### config.mk
export PLATFORM = asap7
export DESIGN_NAME = control_unit
export DESIGN_NICKNAME = d
export VERILOG_FILES = /design/src/rtl/control_unit_pkg.sv /design/src/rtl/control_unit.sv
export SDC_FILE = /design/constraint.sdc
export NUM_CORES = 1
export LEC_CHECK = 0
export ABC_CLOCK_PERIOD_IN_PS = 540
export BUFFER_PORTS_ARGS = -buffer_cell BUFx2_ASAP7_75t_R
export CAP_MARGIN = 20
export CORE_AREA = 1 1 6.3 7.5
export CORNER = WC
export CTS_CLUSTER_SIZE = 24
export DETAILED_ROUTE_END_ITERATION = 6
export DIE_AREA = 0 0 7.3 8.5
export PLACE_DENSITY = 0.83
export SKIP_LAST_GASP = 1
export SLEW_MARGIN = 20
export SYNTH_ARGS = -nofsm -noshare
export SYNTH_HDL_FRONTEND = slang
export SYNTH_SLANG_ARGS = --single-unit
### constraint.sdc
# times in ps, capacitances in fF
create_clock -name clk -period 540 [get_ports clk]
set_input_delay 108 -clock clk [delete_from_list [all_inputs] [get_ports clk]]
set_output_delay 108 -clock clk [all_outputs]
set_load 10 [all_outputs]
### src/rtl/control_unit_pkg.sv
// Shared definitions for the control unit: state encoding, opcode map,
// instruction lengths and opcode classification helpers.
package control_unit_pkg;

    // Timing states occupy codes 0..7 so that the step index is the state value.
    typedef enum logic [3:0] {
        S_T0    = 4'd0,
        S_T1    = 4'd1,
        S_T2    = 4'd2,
        S_T3    = 4'd3,
        S_T4    = 4'd4,
        S_T5    = 4'd5,
        S_T6    = 4'd6,
        S_T7    = 4'd7,
        S_RESET = 4'd8,
        S_HALT  = 4'd9
    } state_t;

    localparam logic [4:0] OP_LD   = 5'b00000;
    localparam logic [4:0] OP_ST   = 5'b00010;
    localparam logic [4:0] OP_ADD  = 5'b00011;
    localparam logic [4:0] OP_SUB  = 5'b00100;
    localparam logic [4:0] OP_AND  = 5'b01001;
    localparam logic [4:0] OP_OR   = 5'b01010;
    localparam logic [4:0] OP_MUL  = 5'b01110;
    localparam logic [4:0] OP_DIV  = 5'b01111;
    localparam logic [4:0] OP_MFHI = 5'b10111;
    localparam logic [4:0] OP_MFLO = 5'b11000;
    localparam logic [4:0] OP_NOP  = 5'b11001;
    localparam logic [4:0] OP_HALT = 5'b11010;

    // Instruction lengths in clocks, fetch included.
    localparam int LEN_ALU    = 6;
    localparam int LEN_MULDIV = 7;
    localparam int LEN_MOVE   = 4;
    localparam int LEN_MEM    = 8;

    typedef enum logic [3:0] {
        C_ALU,
        C_MULDIV,
        C_MFHI,
        C_MFLO,
        C_LD,
        C_ST,
        C_NOP,
        C_HALT,
        C_ILLEGAL
    } op_class_t;

    function automatic op_class_t classify(input logic [4:0] op);
        op_class_t c;
        case (op)
            OP_ADD, OP_SUB, OP_AND, OP_OR: c = C_ALU;
            OP_MUL, OP_DIV:                c = C_MULDIV;
            OP_MFHI:                       c = C_MFHI;
            OP_MFLO:                       c = C_MFLO;
            OP_LD:                         c = C_LD;
            OP_ST:                         c = C_ST;
            OP_NOP:                        c = C_NOP;
            OP_HALT:                       c = C_HALT;
            default:                       c = C_ILLEGAL;
        endcase
        return c;
    endfunction

    // Final timing state of each class; halt and illegal never get past T3.
    function automatic state_t last_state(input op_class_t c);
        state_t s;
        case (c)
            C_ALU:              s = state_t'(4'(LEN_ALU - 1));
            C_MULDIV:           s = state_t'(4'(LEN_MULDIV - 1));
            C_MFHI, C_MFLO,
            C_NOP:              s = state_t'(4'(LEN_MOVE - 1));
            C_LD, C_ST:         s = state_t'(4'(LEN_MEM - 1));
            default:            s = S_T3;
        endcase
        return s;
    endfunction

endpackage

### src/rtl/control_unit.sv
// Hardwired Moore control unit: fetch in T0-T2, per-opcode execute in T3-T7,
// with halt on request, halt opcode or undefined opcode.
module control_unit
    import control_unit_pkg::*;
(
    input  logic       clk,
    input  logic       clr,
    input  logic [4:0] opcode,
    input  logic       stop,
    output logic       read,
    output logic       write,
    output logic       PCout,
    output logic       Zlowout,
    output logic       Zhighout,
    output logic       MDRout,
    output logic       Cout,
    output logic       LOout,
    output logic       HIout,
    output logic       BAout,
    output logic       Rout,
    output logic       MARIn,
    output logic       PCIn,
    output logic       MDRIn,
    output logic       IRIn,
    output logic       YIn,
    output logic       ZIn,
    output logic       HiIn,
    output logic       LoIn,
    output logic       RIn,
    output logic       IncPC,
    output logic       Gra,
    output logic       Grb,
    output logic       Grc,
    output logic       add,
    output logic       subtract,
    output logic       multiply,
    output logic       divide,
    output logic       andSignal,
    output logic       orSignal,
    output logic       run,
    output logic       illegal
);

    state_t    state_reg;
    state_t    state_next;
    op_class_t op_class;
    logic      illegal_reg;

    assign op_class = classify(opcode);

    // The illegal flag is captured as T3 is left so HALT remembers why it was entered.
    always_ff @(posedge clk or posedge clr) begin
        if (clr) begin
            state_reg   <= S_RESET;
            illegal_reg <= 1'b0;
        end else begin
            state_reg <= state_next;
            if (state_reg == S_T3) begin
                illegal_reg <= (op_class == C_ILLEGAL);
            end
        end
    end

    always_comb begin
        state_next = state_reg;
        case (state_reg)
            S_RESET: state_next = S_T0;
            S_T0:    state_next = S_T1;
            S_T1:    state_next = S_T2;
            S_T2:    state_next = S_T3;
            S_HALT:  state_next = S_HALT;
            default: begin
                if (op_class == C_HALT || op_class == C_ILLEGAL) begin
                    state_next = S_HALT;
                end else if (state_reg == last_state(op_class)) begin
                    state_next = stop ? S_HALT : S_T0;
                end else begin
                    state_next = state_t'(state_reg + 4'd1);
                end
            end
        endcase
    end

    always_comb begin
        read      = 1'b0;
        write     = 1'b0;
        PCout     = 1'b0;
        Zlowout   = 1'b0;
        Zhighout  = 1'b0;
        MDRout    = 1'b0;
        Cout      = 1'b0;
        LOout     = 1'b0;
        HIout     = 1'b0;
        BAout     = 1'b0;
        Rout      = 1'b0;
        MARIn     = 1'b0;
        PCIn      = 1'b0;
        MDRIn     = 1'b0;
        IRIn      = 1'b0;
        YIn       = 1'b0;
        ZIn       = 1'b0;
        HiIn      = 1'b0;
        LoIn      = 1'b0;
        RIn       = 1'b0;
        IncPC     = 1'b0;
        Gra       = 1'b0;
        Grb       = 1'b0;
        Grc       = 1'b0;
        add       = 1'b0;
        subtract  = 1'b0;
        multiply  = 1'b0;
        divide    = 1'b0;
        andSignal = 1'b0;
        orSignal  = 1'b0;

        case (state_reg)
            S_T0: begin
                PCout = 1'b1;
                MARIn = 1'b1;
                IncPC = 1'b1;
                ZIn   = 1'b1;
            end
            S_T1: begin
                Zlowout = 1'b1;
                PCIn    = 1'b1;
                read    = 1'b1;
                MDRIn   = 1'b1;
            end
            S_T2: begin
                MDRout = 1'b1;
                IRIn   = 1'b1;
            end
            S_T3: begin
                case (op_class)
                    C_ALU: begin
                        Grb  = 1'b1;
                        Rout = 1'b1;
                        YIn  = 1'b1;
                    end
                    C_MULDIV: begin
                        Gra  = 1'b1;
                        Rout = 1'b1;
                        YIn  = 1'b1;
                    end
                    C_MFHI: begin
                        Gra   = 1'b1;
                        RIn   = 1'b1;
                        HIout = 1'b1;
                    end
                    C_MFLO: begin
                        Gra   = 1'b1;
                        RIn   = 1'b1;
                        LOout = 1'b1;
                    end
                    C_LD, C_ST: begin
                        Grb   = 1'b1;
                        BAout = 1'b1;
                        YIn   = 1'b1;
                    end
                    default: ;
                endcase
            end
            S_T4: begin
                case (op_class)
                    C_ALU: begin
                        Grc       = 1'b1;
                        Rout      = 1'b1;
                        ZIn       = 1'b1;
                        add       = (opcode == OP_ADD);
                        subtract  = (opcode == OP_SUB);
                        andSignal = (opcode == OP_AND);
                        orSignal  = (opcode == OP_OR);
                    end
                    C_MULDIV: begin
                        Grb      = 1'b1;
                        Rout     = 1'b1;
                        ZIn      = 1'b1;
                        multiply = (opcode == OP_MUL);
                        divide   = (opcode == OP_DIV);
                    end
                    C_LD, C_ST: begin
                        Cout = 1'b1;
                        add  = 1'b1;
                        ZIn  = 1'b1;
                    end
                    default: ;
                endcase
            end
            S_T5: begin
                case (op_class)
                    C_ALU: begin
                        Zlowout = 1'b1;
                        Gra     = 1'b1;
                        RIn     = 1'b1;
                    end
                    C_MULDIV: begin
                        Zlowout = 1'b1;
                        LoIn    = 1'b1;
                    end
                    C_LD, C_ST: begin
                        Zlowout = 1'b1;
                        MARIn   = 1'b1;
                    end
                    default: ;
                endcase
            end
            S_T6: begin
                case (op_class)
                    C_MULDIV: begin
                        Zhighout = 1'b1;
                        HiIn     = 1'b1;
                    end
                    C_LD: begin
                        read  = 1'b1;
                        MDRIn = 1'b1;
                    end
                    C_ST: begin
                        Gra   = 1'b1;
                        Rout  = 1'b1;
                        MDRIn = 1'b1;
                    end
                    default: ;
                endcase
            end
            S_T7: begin
                case (op_class)
                    C_LD: begin
                        MDRout = 1'b1;
                        Gra    = 1'b1;
                        RIn    = 1'b1;
                    end
                    C_ST: write = 1'b1;
                    default: ;
                endcase
            end
            default: ;
        endcase
    end

    assign run     = (state_reg != S_RESET) && (state_reg != S_HALT);
    assign illegal = (state_reg == S_HALT) && illegal_reg;

endmodule

* Word-level counts from Yosys, hierarchy flattened
Memory sizes are Yosys's and may differ from the RTL's. Index checks and enable logic that the tools add are counted.
Storage, ports and cells: register bits after elaboration 5, bits in read-only memories 128, input bits 8, output and inout port bits 32, memories 1
Cells by class: $add $sub $neg 1, equal/unequal tests 25, mux-type cells 53, reduce and logical (&&, ||, !) cells 13
Memory list:
- (name not given) | depth 32, bits a word 4, read ports 1, clocked after memory_dff 0, write ports 0, line control_unit_pkg.sv:52 | case (op)
Operator list (count):
- two-way mux 1 bit | 35
- equality test 4 x 3 -> 1 bit, second input constant | 7
- equality test 5 x 4 -> 1 bit, second input constant | 4
- two-way mux 4 bit | 5
- case mux 4 bit (5 select lines) | 1
- case mux 1 bit (2 select lines) | 9
- equality test 4 x 2 -> 1 bit, second input constant | 4
- equality test 4 bit, second input constant | 3
- case mux 3 bit (3 select lines) | 1
- equality test 4 x 1 -> 1 bit, second input constant | 2
- zero test 4 bit | 2
- != test 4 bit, second input constant | 2
- OR reduction 2 bit | 4
- OR reduction 3 bit | 2
- equality test 5 x 2 -> 1 bit, second input constant | 1
- equality test 5 x 3 -> 1 bit, second input constant | 1
- OR reduction 5 bit | 1
- adder 4 x 1 -> 4 bit, second input constant | 1
- equality test 4 bit | 1
- case mux 1 bit (4 select lines) | 1
- OR reduction 4 bit | 1
- case mux 1 bit (3 select lines) | 1
- logical AND 1 bit | 2
- logical OR 1 bit | 1

* Logic depth before layout (Yosys ltp)
Gate-level depths: netlist (run 1). An unclocked memory read counts as a cell.
depth in word-level cells 10, gate-level depth with buffers 9, depth with buffers taken out 7

* Worst setup path after synthesis (run 1)
No wires, ideal clock.
kind input to output, start input opcode[3], end output Gra, arrival 545.0 ps, data required time 432.0 ps, slack -113.0 ps, stages on the path 8, cells stage by stage BUFx6f -> INVx3 -> OR4x1 -> NAND3x1 -> AND2x2 -> AND3x1 -> OR3x1 -> AO221x1
Between the ends: cells in the longest elaborated chain, start to end 5, elaborated cells on any way between the ends 13, classes of those cells eq/ne (5); mux (5); reduce/logical (2); memory (1)
Ends and longest elaborated chain:
- start: declaration | line control_unit.sv:8 | input logic [4:0] opcode,
- memory (32 x 4 bit) *
- equality test 4 x 1 -> 1 bit / equality test 4 x 2 -> 1 bit (equally long branches) | line control_unit.sv:134 | case (op_class)
- OR reduction 3 bit (no source line)
- two-way mux 1 bit | line control_unit.sv:134
- case mux 1 bit (4 select lines) * | line control_unit.sv:116 | case (state_reg)
- end: declaration | line control_unit.sv:31 | output logic Gra,
Every way passes the cells marked *; elsewhere a longest branch is shown, timed or not.

* Worst setup path after layout (run 1)
Ends and elaborated chain as after synthesis.

==> results of run 1 <==
[power breakdown]
group / switching [mW] / internal, mW / total [mW]
combinational: 0.0868 / 0.0556 / 0.143
clock: 0.00412 / 0.00577 / 0.00989
sequential: 0.00361 / 0.0136 / 0.0172
[worst paths after layout]
kind / startpoint / end / cells past startpoint
worst max-delay path: opcode[3] / Gra / 8
worst min-delay path: clr / state_reg[1]$_DFF_PP0_ / 2
worst max register to register: state_reg[1]$_DFF_PP0_ / state_reg[0]$_DFF_PP0_ / 8
worst min register to register: illegal_reg$_DFFE_PP0P_ / illegal_reg$_DFFE_PP0P_ / 1
max in group asynchronous: clr / state_reg[3]$_DFF_PP1_ / 2
min in group clk: illegal_reg$_DFFE_PP0P_ / illegal_reg$_DFFE_PP0P_ / 1
[cells in the final DEF (no fill, tap or decap), drive strengths merged, types with 3 or more instances in the layout]
| master | netlist | final |
|---|---|---|
| AND2 | 19 | 19 |
| AND3 | 15 | 15 |
| AND4 | 8 | 8 |
| AO21 | 10 | 10 |
| AO221 | 3 | 3 |
| AO32 | 6 | 6 |
| BUF | 17 | 100 |
| DFFASRHQN | 5 | 5 |
| INV | 11 | 11 |
| NAND2 | 11 | 11 |
| NOR2 | 13 | 13 |
| OA21 | 6 | 6 |
| OR2 | 5 | 5 |
| OR3 | 10 | 10 |
| TIEHI | 1 | 5 |
[what timing repair did]
item                                    CTS  global route
pin swaps                                 8             4
hold endpoints to repair                  0             0
resized for setup                        23            22
setup buffers                             7             5
endpoints found under the setup margin   19            16
[area by class of cell]
type / instances / area (um2)
tap: 46 / 1.34
multi-input combinational: 124 / 12.7
fill: 128 / 6.85
sequential: 5 / 1.90
timing repair buffer: 96 / 8.68
clock buffer: 4 / 0.292
inverter: 11 / 0.554
tie: 5 / 0.219
[logic make-up (layout without fill, tap and decap cells)]
family	count (synthesis)	after routing
xor gates and xnor gates	2	2
other	1	5
AOI/OAI and AO/OA	37	37
DFF	5	5
and+or+nand+nor	85	85
buffers and inverters	28	111
[through the flow]
stage          std cells  area, um2
2_1_floorplan        162       16.9
3_3_place_gp         275       23.1
3_5_place_dp         275       23.1
4_1_cts              286       24.8
5_1_grt              291       25.7
6_report             291       25.7
[metal layers]
metal  vias to the layer above  part of all wire, %
M1                         725                    -
M2                         920                   28
M3                         110                   58
M4                          26                  8.4
M5                           0                  5.5
M6                           0                    0
M7                           -                    0
[worst max-delay path: cells and delay by family]
| family | cells | cell delay, ps |
|---|---|---|
| AO/OA/AOI/OAI | 3 | 145 |
| buffers and inverters | 2 | 59 |
| AND/OR/NAND/NOR | 3 | 131 |
==> metrics.txt, run 1 <==
worst hold margin=64.5 ps; Util after Layout=78.9%; setup TNS=-13.6 ps; Nets=254; Root Driver=BUFx2; die height=8.50 um; die width=7.30 um; Routed Antenna Nets=0; hpwl dp=383 um; Pwr Total=0.170 mW; YS warnings=1; Max H-tree Level=1; Setup-failing EPs final=1; P&R area growth vs syn=54.7%; largest family of logic cells by synthesized area=simple AND/OR/NAND/NOR gates; # DRC=0; Critical Path Source Type=input pin; First DRT Iteration DRCs=47; Tcrit/Tclk final=103%; share of layout cells above drive strength 1=59.2%; I/O pins=40; ANT cells=0; Cell Chain, Critical Path=BUFx12f -> OR3x1 -> OA31x2 -> AO21x1 -> AND3x1 -> OR3x2 -> AO221x2 -> BUFx6f; Seq cells post-synth=5; grt ovf=0; Hold-fix buffers, CTS=0; clk sinks=5; row count=23; CP required=432 ps; Seq/Total Area, Yosys=11.4%; outcome=complete, but fails checks; max reg flops=4; fin. max-slew vios=0; Synth cell types=29; xor-xnor portion of the synthesized cell area=1.93%; max-cap violation count=0; post-synthesis simple-gate area fraction=46.6%; Peak supply drop=5790 uV; clock buffer depth=2; Setup crit end kind=primary output; M3 GRT Util=24.0%; Leak=383 nW; worst setup skew after layout=3.36 ps; Worst Setup Slack, final=-13.6 ps; via count=1781; Worst path slowest cell=AO221x2; Setup WS pre-CTS=-55.4 ps; Final Hold Fails=0; Tmin final=554 ps; Synth async-reset ratio=100%; Tot GR Track Use=9.45%; Top Usage Layer GRT=M3; Fmax=1810 MHz; largest net degree at the start of global routing=12; CP Class=in -> out; WP data arrival=446 ps; TritonCTS Buffers=3; count leader, synth=AND2x2; Syn Std Cell Area=16.6 um2; Starting Density=51.0%; adder-cell share of the synthesized area=0%; Synth area leader=DFFASRHQNx1; R2R setup slack=49 ps; GP Congestion=0.505; ys flop type=DFFASRHQNx1; top cells by count, synth=19 x AND2x2, 15 x AND3x1, 14 x BUFx2, 13 x NOR2x1, 11 x NAND2x1; via count of the first global-routing pass=1804; M3 wire len=275 um; M2 wire length=132 um; Worst Path Max Fanout=7; M2 Usage GRT=15.5%; vias per cell=6.12; Rel. slew slack=73.9%; power density over cell area=6620 nW/um2; failing checks=setup timing; die area=62.1 um2; RSZ-0062 raised after global routing=true; I/O Buffers=39; post-synthesis compound-gate area fraction=27.9%; Worst path max stage delay=58 ps; synth top area cells=DFFASRHQNx1 11%, AND2x2 10%, AND3x1 7.9%; Worst-Skew Late Latency=56 ps; Hold/Removal Path Class=in -> async; Worst-path clk slew=21 ps; wire per inst=1.63 um; GRT M4 Usage=1.81%; top-area cell type share of the netlist area=11.4%; Post-Route WL=474 um; post-synthesis instance total=158; Core Footprint=32.5 um2; CTS tree=built; M4 Wirelength=40 um; drt pass-1 iters=4; Slew @ Worst Pin=83.6 ps; Mean Syn Cell Area=0.105 um2; first-pass GRT wire length=758 um
Power figures use the tool's default switching activity.
==> run 2, diff against run 1 <==
--- a/config.mk
+++ b/config.mk
@@ -14,6 +14,7 @@
 export DETAILED_ROUTE_END_ITERATION = 6
 export DIE_AREA = 0 0 7.3 8.5
 export PLACE_DENSITY = 0.83
+export RECOVER_POWER = 50
 export SKIP_LAST_GASP = 1
 export SLEW_MARGIN = 20
 export SYNTH_ARGS = -nofsm -noshare
==> run 2 against run 1 <==
Net effect:
- the flow still finishes with violations (setup timing)
- critical endpoint unchanged
- largest power group unchanged
- setup slack stayed put
- largest cell class unchanged
- clock power hardly changed
- first-iteration DRC count stayed put
- critical path depth stayed put
- sequential share of layout area hardly changed
==> metrics.txt, run 2 (synthesis gave the netlist of run 1 again) <==
Worst path slowest cell=AO221x2 (unchanged); die area=62.1 um2 (unchanged); First DRT Iteration DRCs=47 (unchanged); Final Hold Fails=0 (unchanged); Starting Density=51.0% (unchanged); Post-Route WL=474 um (unchanged); GRT M4 Usage=1.81% (unchanged); vias per cell=6.12 (unchanged); first-pass GRT wire length=758 um (unchanged); Worst Path Max Fanout=7 (unchanged); wire per inst=1.63 um (unchanged); outcome=complete, but fails checks (unchanged); TritonCTS Buffers=3 (unchanged); Hold/Removal Path Class=in -> async (unchanged); Crit path max-delay family=compound AO/OA/AOI/OAI gates (unchanged); most frequent cells in the layout=68 x BUFx2, 19 x AND2x2, 16 x BUFx3 (was 67 x BUFx2, 19 x AND2x2, 17 x BUFx3); Top Usage Layer GRT=M3 (unchanged); Tcrit/Tclk final=103% (unchanged); WP data arrival=446 ps (about the same); Core Footprint=32.5 um2 (unchanged); Peak supply drop=5790 uV (about the same); Setup-failing EPs final=1 (unchanged); clock buffer depth=2 (unchanged); placed insts=275 (unchanged); M3 GRT Util=24.0% (unchanged); I/O Buffers=39 (unchanged); drt pass-1 iters=4 (unchanged); ANT cells=0 (unchanged); Max H-tree Level=1 (unchanged); CP required=432 ps (about the same); Worst-Skew Late Latency=56 ps (about the same); power density over cell area=6610 nW/um2 (was 6620 nW/um2); Tmin final=554 ps (unchanged); Nets=254 (unchanged); row count=23 (unchanged); via count=1781 (unchanged); RSZ-0062 raised after global routing=true (unchanged); # DRC=0 (unchanged); I/O pins=40 (unchanged); die width=7.30 um (unchanged); failing checks=setup timing (unchanged); CTS tree=built (unchanged); Critical Path Source Type=input pin (unchanged); worst hold margin=64.4 ps (was 64.5 ps); Hold-fix buffers, CTS=0 (unchanged); M2 Usage GRT=15.5% (unchanged); CP Class=in -> out (unchanged); grt ovf=0 (unchanged); Worst Setup Slack, final=-13.6 ps (unchanged); Slew @ Worst Pin=83.6 ps (unchanged); Cell Chain, Critical Path=BUFx12f -> OR3x1 -> OA31x2 -> AO21x1 -> AND3x1 -> OR3x2 -> AO221x2 -> BUFx6f (unchanged); die height=8.50 um (unchanged); CP bufs+invs=2 (unchanged); Fmax=1810 MHz (unchanged); Leak=382 nW (was 383 nW); max reg flops=4 (unchanged); clk sinks=5 (unchanged); share of layout cells above drive strength 1=59.2% (unchanged); P&R area growth vs syn=54.7% (about the same); Setup crit end kind=primary output (unchanged); Rel. slew slack=73.9% (unchanged); most common cell after layout, fill and taps aside=BUFx2 (unchanged); GP Congestion=0.505 (unchanged); max-cap violation count=0 (unchanged); fin. max-slew vios=0 (unchanged); Worst-path clk slew=21 ps (about the same); via count of the first global-routing pass=1804 (unchanged); Routed Antenna Nets=0 (unchanged); Worst path max stage delay=58 ps (about the same); final std cells w/o fill=291 (unchanged); largest net degree at the start of global routing=12 (unchanged); worst setup skew after layout=3.40 ps (was 3.36 ps); hpwl dp=383 um (unchanged); Tot GR Track Use=9.45% (unchanged); Root Driver=BUFx2 (unchanged)
run 2: worst paths after layout:
kind                                               from                      end  slack, ps  depth (start not counted)
worst max-delay path                          opcode[3]                      Gra        -14                          8
worst min-delay path                                clr   state_reg[1]$_DFF_PP0_         64                          2
worst max register to register   state_reg[1]$_DFF_PP0_   state_reg[0]$_DFF_PP0_         49                          8
worst min register to register  illegal_reg$_DFFE_PP0P_  illegal_reg$_DFFE_PP0P_         85                          1
max in group asynchronous                           clr   state_reg[3]$_DFF_PP1_        426                          2
min in group clk                illegal_reg$_DFFE_PP0P_  illegal_reg$_DFFE_PP0P_         85                          1
run 2: per-layer routing:
metal  up-vias  wire [um]
M7           -          0
M1         725          -
M3         110        275
M5           0         26
M2         920        132
M4          26         40
M6           0          0
run 2: area by class of cell:
class                           count  area [um2]
Clock buffer                        4       0.292
Fill cell                         129        6.87
Inverter                           11       0.554
Multi-Input combinational cell    124        12.7
Sequential cell                     5        1.90
Tap cell                           46        1.34
Tie cell                            5       0.219
Timing Repair Buffer               96        8.66
run 2: stage by stage:
step                      setup TNS [ps]  utilization, %  worst slack, ps  area (um2)  power (mW)
after CTS                          -10.8            76.1            -10.8        24.8       0.164
final                              -13.6            78.9            -13.6        25.7       0.170
after detailed placement            -275            70.9            -55.4        23.1       0.148
after floorplan                    -48.6               -            -48.6        16.9       0.129
after global placement              -205            70.9            -49.8        23.1       0.147
after global routing               -39.6            78.9            -17.7        25.7       0.175
run 2: worst reg2reg max path, delay by kind of cell (launching register included):
kind	cells	stage delay [ps]
flip-flops	1	98
AO/OA/AOI/OAI	4	190
AND/OR/NAND/NOR	2	86
buffers and inverters	2	86
run 2: power by group:
group	total (mW)	internal, mW	switching, mW
sequential	0.0172	0.0136	0.00358
combinational	0.142	0.0553	0.0868
clock	0.00990	0.00577	0.00413
run 2: what timing repair did:
item                       4_1_cts  5_1_grt
setup endpoints to repair       19       16
gates resized for setup         23       22
pin swaps                        8        4
setup buffers                    7        5
hold endpoints to repair         0        0
==> run 3, diff against run 2 <==
--- a/config.mk
+++ b/config.mk
@@ -7,13 +7,14 @@
 export LEC_CHECK = 0
 export ABC_CLOCK_PERIOD_IN_PS = 540
 export BUFFER_PORTS_ARGS = -buffer_cell BUFx2_ASAP7_75t_R
-export CAP_MARGIN = 20
-export CORE_AREA = 1 1 6.3 7.5
+export CAP_MARGIN = 10
+export CORE_AREA = 1 1 6.2 7.4
 export CORNER = WC
+export CTS_BUF_LIST = BUFx8_ASAP7_75t_R
 export CTS_CLUSTER_SIZE = 24
 export DETAILED_ROUTE_END_ITERATION = 6
-export DIE_AREA = 0 0 7.3 8.5
-export PLACE_DENSITY = 0.83
+export DIE_AREA = 0 0 7.2 8.4
+export PLACE_DENSITY = 0.85
 export RECOVER_POWER = 50
 export SKIP_LAST_GASP = 1
 export SLEW_MARGIN = 20
==> run 3 against run 2 <==
Net effect:
- combinational power hardly changed
- sequential power is 3% lower
- final cell count is 1.7% lower
- the flow still finishes with violations (setup timing)
- routed wire length is 0.63% higher
- sequential share of layout area is 0.081 points higher
- count of clock-buffer cells in the layout is 1 lower
- maximum frequency is 0.12% lower
- largest cell class unchanged
- core utilization is 0.79 points higher
==> metrics.txt, run 3 (synthesis gave the netlist of run 1 again) <==
outcome=complete, but fails checks (unchanged); failing checks=setup timing (unchanged); I/O pins=40 (unchanged); drt pass-1 iters=3 (was 4); Hold/Removal Path Class=in -> async (unchanged); Cell Area, Placed=23.3 um2 (was 23.1 um2); hpwl dp=387 um (was 383 um); max reg flops=4 (unchanged); uppermost layer routed=M5 (unchanged); die area=60.5 um2 (was 62.1 um2); Hold-fix buffers, CTS=0 (unchanged); Net Switching=0.0941 mW (was 0.0945 mW); via count of the first global-routing pass=1749 (was 1804); Tcrit/Tclk final=103% (about the same); Fmax=1800 MHz (was 1810 MHz); Leak=372 nW (was 382 nW); setup TNS=-14.9 ps (was -13.6 ps); Starting Density=52.1% (was 51.0%); Setup WS pre-CTS=-59.7 ps (was -55.4 ps); placed insts=278 (was 275); Setup-failing EPs final=2 (was 1); Max H-tree Level=1 (unchanged); die width=7.20 um (was 7.30 um); P&R area growth vs syn=53.0% (was 54.7%); TritonCTS Buffers=3 (unchanged); R2R setup slack=50 ps (was 49 ps); CP startpoint=opcode[2] (was opcode[3]); Root Driver=BUFx8 (was BUFx2); vias per cell=6.25 (was 6.12); Setup crit end kind=primary output (unchanged); CTS tree=built (unchanged); Util after Layout=79.7% (was 78.9%); GP Congestion=0.505 (unchanged); # DRC=0 (unchanged); Final Hold Fails=0 (unchanged); Routed Antenna Nets=0 (unchanged); switch share=53.5% (was 55.8%); Peak supply drop=5320 uV (was 5790 uV); power density over cell area=6930 nW/um2 (was 6610 nW/um2); first-pass GRT wire length=766 um (was 758 um); wire per inst=1.67 um (was 1.63 um); most frequent cells in the layout=59 x BUFx2, 19 x AND2x2, 18 x BUFx3 (was 68 x BUFx2, 19 x AND2x2, 16 x BUFx3); worst setup skew after layout=0.852 ps (was 3.40 ps); grt ovf=0 (unchanged); CP Class=in -> out (unchanged); clk sinks=5 (unchanged); ANT cells=0 (unchanged); Worst Setup Slack, final=-14.3 ps (was -13.6 ps); clock buffer depth=2 (unchanged); Gate power share=79.6% (was 84.0%); clock power share=11.0% (was 5.8%); Rel. slew slack=73.6% (was 73.9%); Post-Route WL=477 um (was 474 um); worst r2r dst=state_reg[0]$_DFF_PP0_ (unchanged); row count=23 (unchanged); Seq pwr share=9.5% (was 10.1%); die height=8.40 um (was 8.50 um); Nets=249 (was 254); Worst-path clk slew=14 ps (was 21 ps); share of layout cells above drive strength 1=57.9% (was 59.2%); final std cells w/o fill=286 (was 291); crit path to=Gra (unchanged); max-cap violation count=0 (unchanged); Slew @ Worst Pin=84.4 ps (was 83.6 ps); Tot GR Track Use=9.72% (was 9.45%); Reg2Reg Depth=8 (unchanged); fin. max-slew vios=0 (unchanged); M3 wire len=270 um (was 275 um); Tmin final=554 ps (about the same); worst r2r src=state_reg[1]$_DFF_PP0_ (unchanged); CP required=432 ps (about the same); WP data arrival=446 ps (about the same); M2 wire length=136 um (was 132 um); I/O Buffers=39 (unchanged); largest net degree at the start of global routing=13 (was 12); most common cell after layout, fill and taps aside=BUFx2 (unchanged); cell-internal power=0.0814 mW (was 0.0746 mW); Worst Path Max Fanout=6 (was 7); RSZ-0062 raised after global routing=true (unchanged); via count=1787 (was 1781); M4 Wirelength=50 um (was 40 um); Critical Path Source Type=input pin (unchanged); Worst-Skew Late Latency=58 ps (was 56 ps); cell area after layout=25.4 um2 (was 25.7 um2); First DRT Iteration DRCs=20 (was 47); Core Footprint=31.9 um2 (was 32.5 um2)
## run 3: cell types whose count changed in the layout (fill, tap and decap cells not counted), sizes merged
| cell | change |
|---|---|
| INV | +1 |
| BUF | -6 |
## run 3: metal layers
layer,track usage [%],up-vias
M5,2.70,0
M3,24.4,135
M2,16.6,914
M6,0,0
M1,-,715
M4,2.52,23
M7,0,-
## run 3: critical path, stage by stage
cell and delay [ps]:
BUFx3 30, OR2x2 41, OA21x2 38, NOR2x1 23, AOI21x1 21, AND4x1 31
OR3x2 57, AO221x2 58, BUFx6f 37
## run 3: worst min path at each step
stage               slack [ps]  cells after the start                     from                 endpoint
global route                65                      2                      clr   state_reg[0]$_DFF_PP0_
CTS                         64                      2                      clr   state_reg[2]$_DFF_PP0_
finish                      64                      2                      clr   state_reg[2]$_DFF_PP0_
floorplan                   78                      1  illegal_reg$_DFFE_PP0P_  illegal_reg$_DFFE_PP0P_
global placement            84                      1  illegal_reg$_DFFE_PP0P_  illegal_reg$_DFFE_PP0P_
detailed placement          90                      1  illegal_reg$_DFFE_PP0P_  illegal_reg$_DFFE_PP0P_
## run 3: power by group through the flow
stage          clock network (mW)  registers [mW]  logic [mW]
5_1_grt                    0.0197          0.0169       0.144
4_1_cts                    0.0193          0.0167       0.137
3_3_place_gp                    0          0.0172       0.130
3_5_place_dp                    0          0.0175       0.132
6_report                   0.0193          0.0167       0.140
2_1_floorplan                   0          0.0159       0.113
## run 3: per-stage QoR
step	hold slack (ps)	power (mW)
final	64.3	0.176
after global routing	64.7	0.180
after CTS	64.4	0.173
after detailed placement	89.9	0.149
after global placement	83.5	0.147
after floorplan	77.7	0.129
## run 3: layout make-up
| type | count | area [um2] |
|---|---|---|
| Clock buffer | 3 | 0.525 |
| Clock inverter | 1 | 0.0437 |
| Fill cell | 157 | 6.47 |
| Inverter | 11 | 0.554 |
| Multi-Input combinational cell | 124 | 12.7 |
| Sequential cell | 5 | 1.90 |
| Tap cell | 46 | 1.34 |
| Tie cell | 5 | 0.219 |
| Timing Repair Buffer | 91 | 8.11 |
## run 3: timing repair
action	in CTS	in global routing
pin swaps	8	4
resized for setup	32	12
setup endpoints to repair	17	19
setup buffers	3	1
